===== config.mk =====
export PLATFORM = ihp-sg13g2
export DESIGN_NAME = reg_file
export DESIGN_NICKNAME = d
export VERILOG_FILES = /design/src/rtl/reg_file_pkg.sv /design/src/rtl/reg_file_read_port.sv /design/src/rtl/reg_file.sv
export SDC_FILE = /design/constraint.sdc
export NUM_CORES = 2
export LEC_CHECK = 0
export BUFFER_PORTS_ARGS = -buffer_cell sg13g2_buf_2
export CAP_MARGIN = 20
export CORE_MARGIN = 24
export CORE_UTILIZATION = 44
export CTS_CLUSTER_SIZE = 4
export DETAILED_ROUTE_END_ITERATION = 10
export PLACE_DENSITY = 0.57
export RECOVER_POWER = 100
export SYNTH_ARGS = -nofsm -noshare
export SYNTH_HDL_FRONTEND = slang
export SYNTH_HIERARCHICAL = 1
export SYNTH_SLANG_ARGS = --single-unit

===== constraint.sdc =====
create_clock -name clk -period 27 [get_ports clk]
set_clock_uncertainty 0.05 [all_clocks]
set_input_delay 4.05 -clock clk [delete_from_list [all_inputs] [get_ports clk]]
set_output_delay 4.05 -clock clk [all_outputs]
set_load 0.005 [all_outputs]

===== src/rtl/reg_file_pkg.sv =====
// Shared sizes and types for the architectural register file and its rename table.
package reg_file_pkg;
    localparam int REG_NUM   = 32;
    localparam int ROB_SIZE  = 16;
    localparam int REG_IDX_W = $clog2(REG_NUM);
    localparam int ROB_ID_W  = $clog2(ROB_SIZE);
    localparam int DATA_W    = 32;

    typedef logic [REG_IDX_W-1:0] reg_idx_t;
    typedef logic [ROB_ID_W-1:0]  rob_id_t;
    typedef logic [DATA_W-1:0]    data_t;

    localparam rob_id_t  NO_ALIAS  = '0;
    localparam data_t    ZERO_DATA = '0;
    localparam reg_idx_t REG_X0    = '0;
endpackage


===== src/rtl/reg_file_read_port.sv =====
// One dispatcher source-operand port: x0 masking plus forwarding of the retiring result.
module reg_read_port
    import reg_file_pkg::*;
(
    input  logic [REG_IDX_W-1:0] rs_i,
    input  logic                 commit_vld_i,
    input  logic [REG_IDX_W-1:0] commit_idx_i,
    input  logic [DATA_W-1:0]    commit_val_i,
    input  logic [ROB_ID_W-1:0]  commit_alias_i,
    input  logic [ROB_ID_W-1:0]  reg_alias_i,
    input  logic [DATA_W-1:0]    reg_val_i,
    output logic [ROB_ID_W-1:0]  q_o,
    output logic [DATA_W-1:0]    v_o
);

    // Forward only when the committing entry is the newest producer of rs.
    always_comb begin
        q_o = reg_alias_i;
        v_o = reg_val_i;
        if (rs_i == REG_X0) begin
            q_o = NO_ALIAS;
            v_o = ZERO_DATA;
        end else if (commit_vld_i && (commit_idx_i == rs_i) && (reg_alias_i == commit_alias_i)) begin
            q_o = NO_ALIAS;
            v_o = commit_val_i;
        end
    end

endmodule


===== src/rtl/reg_file.sv =====
// Architectural register file with rename table; written by ROB commit and dispatcher rename.
module reg_file
    import reg_file_pkg::*;
(
    input  logic                 clk,
    input  logic                 rst,
    input  logic                 rdy,
    input  logic                 rollback_signal,
    input  logic                 res_rdy_from_rob,
    input  logic [REG_IDX_W-1:0] regidx_from_rob,
    input  logic [DATA_W-1:0]    res_from_rob,
    input  logic [ROB_ID_W-1:0]  alias_from_rob,
    input  logic                 rename_ena_from_dsp,
    input  logic [REG_IDX_W-1:0] rd_from_dsp,
    input  logic [ROB_ID_W-1:0]  renameid_from_dsp,
    input  logic [REG_IDX_W-1:0] rs1_from_dsp,
    input  logic [REG_IDX_W-1:0] rs2_from_dsp,
    output logic [ROB_ID_W-1:0]  Qi_2dsp,
    output logic [ROB_ID_W-1:0]  Qj_2dsp,
    output logic [DATA_W-1:0]    Vi_2dsp,
    output logic [DATA_W-1:0]    Vj_2dsp
);

    data_t   val_q   [REG_NUM];
    data_t   val_d   [REG_NUM];
    rob_id_t alias_q [REG_NUM];
    rob_id_t alias_d [REG_NUM];

    logic commit_vld;
    logic commit_wr;
    logic rename_wr;

    assign commit_vld = res_rdy_from_rob && rdy;
    assign commit_wr  = commit_vld && (regidx_from_rob != REG_X0);
    assign rename_wr  = rdy && rename_ena_from_dsp && (rd_from_dsp != REG_X0);

    // Values always take the commit; the flush overrides every alias update, and rename beats a clear.
    always_comb begin
        val_d   = val_q;
        alias_d = alias_q;
        if (commit_wr) begin
            val_d[regidx_from_rob] = res_from_rob;
        end
        if (rollback_signal) begin
            for (int i = 0; i < REG_NUM; i++) begin
                alias_d[i] = NO_ALIAS;
            end
        end else begin
            if (commit_wr && (alias_q[regidx_from_rob] == alias_from_rob)) begin
                alias_d[regidx_from_rob] = NO_ALIAS;
            end
            if (rename_wr) begin
                alias_d[rd_from_dsp] = renameid_from_dsp;
            end
        end
    end

    always_ff @(posedge clk or posedge rst) begin
        if (rst) begin
            for (int i = 0; i < REG_NUM; i++) begin
                val_q[i]   <= ZERO_DATA;
                alias_q[i] <= NO_ALIAS;
            end
        end else begin
            val_q   <= val_d;
            alias_q <= alias_d;
        end
    end

    reg_read_port u_rs1_port (
        .rs_i           (rs1_from_dsp),
        .commit_vld_i   (commit_vld),
        .commit_idx_i   (regidx_from_rob),
        .commit_val_i   (res_from_rob),
        .commit_alias_i (alias_from_rob),
        .reg_alias_i    (alias_q[rs1_from_dsp]),
        .reg_val_i      (val_q[rs1_from_dsp]),
        .q_o            (Qi_2dsp),
        .v_o            (Vi_2dsp)
    );

    reg_read_port u_rs2_port (
        .rs_i           (rs2_from_dsp),
        .commit_vld_i   (commit_vld),
        .commit_idx_i   (regidx_from_rob),
        .commit_val_i   (res_from_rob),
        .commit_alias_i (alias_from_rob),
        .reg_alias_i    (alias_q[rs2_from_dsp]),
        .reg_val_i      (val_q[rs2_from_dsp]),
        .q_o            (Qj_2dsp),
        .v_o            (Vj_2dsp)
    );

endmodule


## Word level (Yosys, flattened, before mapping)

Cells that the tools add are included.

- Order comparisons: 6
- Bitwise logic cells: 6
- Reductions and logical operators: 15
- Muxes and demuxes: 35
- Eq/ne operators: 5

Operators by type and width:

| cell | count |
|---|---|
| $bwmux W1024 | 1 |
| $mux W128 | 4 |
| $bmux W32 S5 | 2 |
| $mux W32 | 9 |
| $demux W32 S5 | 1 |
| $and A128 B128 Y128 | 1 |
| $bwmux W128 | 1 |
| $not A128 Y128 | 1 |
| $bmux W4 S5 | 3 |
| $mux W4 | 12 |
| $demux W4 S5 | 2 |
| $ge A6 B6 Y1 const B | 4 |
| $not A5 Y6 | 4 |
| $eq A4 B4 Y1 | 3 |
| $lt A6 B1 Y1 const B | 2 |
| $logic_and A1 B1 Y1 | 11 |
| $eq A5 B5 Y1 | 2 |
| $logic_not A5 Y1 | 2 |
| $reduce_bool A5 Y1 | 2 |

- Bits in registers: 1152
- Output and inout port bits: 72

## Depth between registers and ports, before layout

- Depth after elaboration: 12
- Gate-level depth with buffers: 14

## Modules after synthesis

The synthesis kept the hierarchy.

Modules (own cells, without submodules):

| module | area an instance (µm²) | times used | cells an instance |
|---|---|---|---|
| reg_file | 112249.5 | 1 | 4178 |
| reg_read_port | 1662.0 | 2 | 130 |

## Worst setup path before layout

OpenSTA, ideal clock, no wires.

- Path kind: input port to output port
- Start point: input port rs1_from_dsp[2]
- End point: output port Vi_2dsp[10]
- Required time: 22.900 ns
- Buffers on the path: 5
- Setup slack: 16.868 ns
- Stages: 12
- Data arrival time: 6.032 ns
- Cells stage by stage: buf_2 -> buf_2 -> buf_1 -> mux4_1 -> mux4_1 -> mux2_1 -> xor2_1 -> nor4_1 -> and4_1 -> buf_8 -> buf_16 -> mux2_1

- Longest elaborated chain between the ends: 8
- Elaborated cells between the ends (all ways): 14
- Classes of those cells: 2 x eq/ne; 8 x mux; 1 x bitwise; 3 x reduce/logical

RTL lines:

| item | RTL line | RTL |
|---|---|---|
| start: declaration | reg_file.sv:16 | `input logic [REG_IDX_W-1:0] rs1_from_dsp,` |
| $not A5 Y6 (implied by the code) | reg_file.sv:76, reg_file.sv:77 |  |
| $bmux W4 S5 | reg_file.sv:76 | `.reg_alias_i (alias_q[rs1_from_dsp]),` |
| $mux W4 (implied by the code) (2 in series) | reg_file.sv:76 |  |
| $eq A4 B4 Y1 | reg_file_read_port.sv:23 | `end else if (commit_vld_i && (commit_idx_i == rs_i) && (reg_alias_i == commit_alias_i)) begin` |
| $logic_and A1 B1 Y1 | reg_file_read_port.sv:23 |  |
| $mux W32 | reg_file_read_port.sv:23 |  |
| $mux W32 * | reg_file_read_port.sv:20 | `if (rs_i == REG_X0) begin` |
| end: declaration | reg_file.sv:20 | `output logic [DATA_W-1:0] Vi_2dsp,` |

Every way passes the cells marked *; elsewhere a longest branch is shown, timed or not. The select of a mux whose other input is x is not followed.

## Final worst setup path

- Start point: input port rs1_from_dsp[2]
- End point: output port Vi_2dsp[18]

Same word-level chain as after synthesis.

==> summary.txt <==
Run status
  • Status: complete, but fails checks
  • Failing checks: max-fanout violations

Yosys
  • Largest area contributor in the netlist: dfrbpq_1
  • Synthesis-stage register bit count: 1,120
  • Mapped Area: approximately 120,000 µm²
  • Register area share after synthesis: 47.5%
  • Avg Cell Area, Syn: 26.0 µm²
  • Synth warn: 5
  • Post-Synthesis Cells: around 4,400
  • Prevailing post-synth register cell: dfrbpq_1
  • Top-area cell type share of the netlist area: 47.5%
  • Mapped Nets: 4,504
  • Top cells by instance count after synthesis: mux2_1, dfrbpq_1, mux4_1
  • Post-synth cell types: 32
  • Most numerous cell in the Yosys netlist: mux2_1
  • Synth area leaders: dfrbpq_1, mux4_1, mux2_1

Clock network
  • Root Driver: buf_16
  • Max clock buf depth: 4
  • Number of H-tree levels: 6
  • Number of buffers created by CTS: 361
  • Latest clock arrival within the worst-skew pair: 0.44 ns
  • TritonCTS clock tree: done
  • Setup bufs post-CTS: 0
  • Resized Gates After CTS: 0
  • CTS Sinks: around 1,100
  • Post-CTS Hold Buffers: 0
  • Clock slew at reported path FFs: 0.02 ns

Global route
  • Vias in the first global route: 44,822
  • First-pass GRT wire length: 400,000 µm
  • Antenna violations before repair: 1
  • Largest net degree at the start of global routing: 17
  • GR Overflow Total: 0
  • Total track usage: 11.3%

Floorplanning
  • Tap cells: 0
  • Initial core utilization: between 40% and 50%
  • Num rows: 134
  • CORE AREA: 259,000 µm²
  • Die Area: roughly 310,000 µm²
  • I/O pins: 138
  • Die X-Extent: 561 µm
  • Die height: 561 µm

Routing
  • Routed vias/inst: 7.90
  • Residual DRC: 0
  • 1st-iter DRT viols: approximately 2,300
  • First drt pass iteration count: 5
  • Total number of vias: 41,148
  • Post-Route WL: approximately 280,000 µm
  • Routed WL per cell: ~54 µm
  • Remaining antenna violation count: 0

Final layout
  • Share of cells above drive strength 1: 9.19%
  • Area Growth Syn to Fin: 17.1%
  • Multi-input gate area: between 50,000 and 60,000 µm²
  • Nets@finish: between 5,000 and 6,000
  • Fin cells: 5,206
  • Util after Layout: 52.2%
  • FF/Latch Area: 54,900 µm²
  • Fillcell total: 12,909
  • Design area: 135,000 µm²

STA
  • Final Slew Violations: 0
  • Fmax: 0.0832 GHz
  • Slew Limit Headroom: between 50 and 60%
  • Final Hold Fails: 0
  • RSZ-0062 raised after global routing: no
  • Final setup TNS: 0 ns
  • Fin crit share: 44.5%
  • Min Tclk post-route: approximately 12 ns
  • Max-fanout violation count: 2
  • Least-Margin Pin Slew: 1.22 ns
  • Final setup viols: 0

Power and ir drop
  • Clock power frac: approximately half
  • Comb pwr share: 8.4%
  • Power per standard cell area: 44.5 nW/µm²
  • Reg power frac: 43.3%
  • Pint: between 4000 and 5000 µW
  • Switching Share: 17.3%
  • Leakage: 8.96 µW
  • Max IR drop VDD: roughly 0.83 mV
  • Sw Pwr: 1040 µW

Placement
  • Placement-stage cell area: 117,000 µm²
  • Number of port buffers: 137
  • HPWL Detailed: 205,000 µm
  • Final Wtd Congestion: 0.494
  • Cells after DPL: approximately 4,800

Setup path
  • Worst Path Max Fanout: 8
  • Critical path data required time: between 20 and 25 ns
  • Startpoint types: input pin
  • Worst Setup End Kind: output pin
  • Arrival time at the worst endpoint: approximately 8 ns
  • CP Class: input pin to output pin
  • Worst R2R Start: alias_q[108]
  • CP Launch Point: rs1_from_dsp[2]

Min path
  • Hold Path Class: flip-flop to flip-flop
  • Hold Crit Start: alias_q[124]

Job
  • Max-cap violation count: 0
-- kinds of logic after synthesis --
| kind of cell | after synthesis | share of synthesized area (%) |
|---|---|---|
| multiplexers | 1884 | 40.8 |
| flip-flops | 1120 | 47.5 |
| buffers and inverters | 636 | 4.91 |
| AND/OR/NAND/NOR | 506 | 3.72 |
| AO/OA/AOI/OAI | 270 | 2.87 |
| XOR/XNOR | 22 | 0.276 |
-- cells in the final DEF, fill, tap and decap left out --
master,n
or2_1,3
mux4_1,646
and2_1,6
buf_16,401
and3_1,1
nor4_2,3
a21oi_1,13
a22oi_1,52
o21ai_1,16
nand2b_1,19
xnor2_1,5
nor3_1,30
nand3b_1,1
xor2_1,17
and4_1,3
nor2_1,164
nor2_2,1
mux2_1,1226
antennanp,2
nor4_1,10
inv_1,62
buf_1,878
a21o_1,141
a221oi_1,48
mux2_2,12
dfrbpq_1,1120
nor2b_1,162
nand3_1,36
nand2_1,60
buf_2,61
nand4_1,7
-- flip-flops by register name, indices dropped and copies added (netlist names) --
signal   cells
alias_q    128
val_q      992
-- area by class of cell --
class / count / area share [%]
Multi-Input combinational cell: 2682 / 40.6
Sequential cell: 1120 / 40.5
Clock buffer: 401 / 13.4
Timing Repair Buffer: 939 / 5.12
Inverter: 62 / 0.249
Antenna cell: 2 / 0.00804
-- critical path, cell delays in order --
cell and delay [ns]:
buf_1 0.23, buf_1 0.36, buf_1 0.26, buf_1 0.25
buf_1 0.29, buf_1 0.25, mux4_1 0.29, mux4_1 0.19
mux2_1 0.14, xnor2_1 0.09, and4_1 0.30, buf_1 0.38
buf_1 0.26, buf_1 0.28, mux2_1 0.22, buf_1 0.08
-- power groups by stage --
stage          Clock [µW]  Combinational [µW]  Sequential (µW)
2_1_floorplan           0                 406             2740
3_3_place_gp            0                 505             2620
3_5_place_dp            0                 507             2620
4_1_cts              2910                 509             2610
5_1_grt              2990                 539             2620
6_report             2910                 506             2610
-- metrics by stage --
stage	setup slack, ns	hold WS (ns)	power, µW
6_report	14.98	0.264	6030
3_3_place_gp	15.08	0.250	3120
2_1_floorplan	3.95	0.227	3150
5_1_grt	14.73	0.266	6150
4_1_cts	15.02	0.257	6020
3_5_place_dp	15.02	0.251	3130
-- final timing paths --
| kind | to | slack [ns] | cells after the start |
|---|---|---|---|
| max | Vi_2dsp[18] | 14.98 | 16 |
| min | alias_q[124] | 0.26 | 1 |
| max reg2reg | alias_q[72] | 24.25 | 10 |
| min reg2reg | alias_q[124] | 0.26 | 1 |
| max in group asynchronous | alias_q[66] | 20.30 | 12 |
| min in group asynchronous | val_q[672] | 4.17 | 3 |
-- per-layer routing --
layer	global-route usage, %	vias up	wire [µm]
Metal5	0	-	143
Metal4	0.377	13	6660
Metal3	20.1	686	137000
Metal2	25.3	20502	137000
Metal1	-	19947	-
No activity file was read; power rests on OpenSTA's default activity.
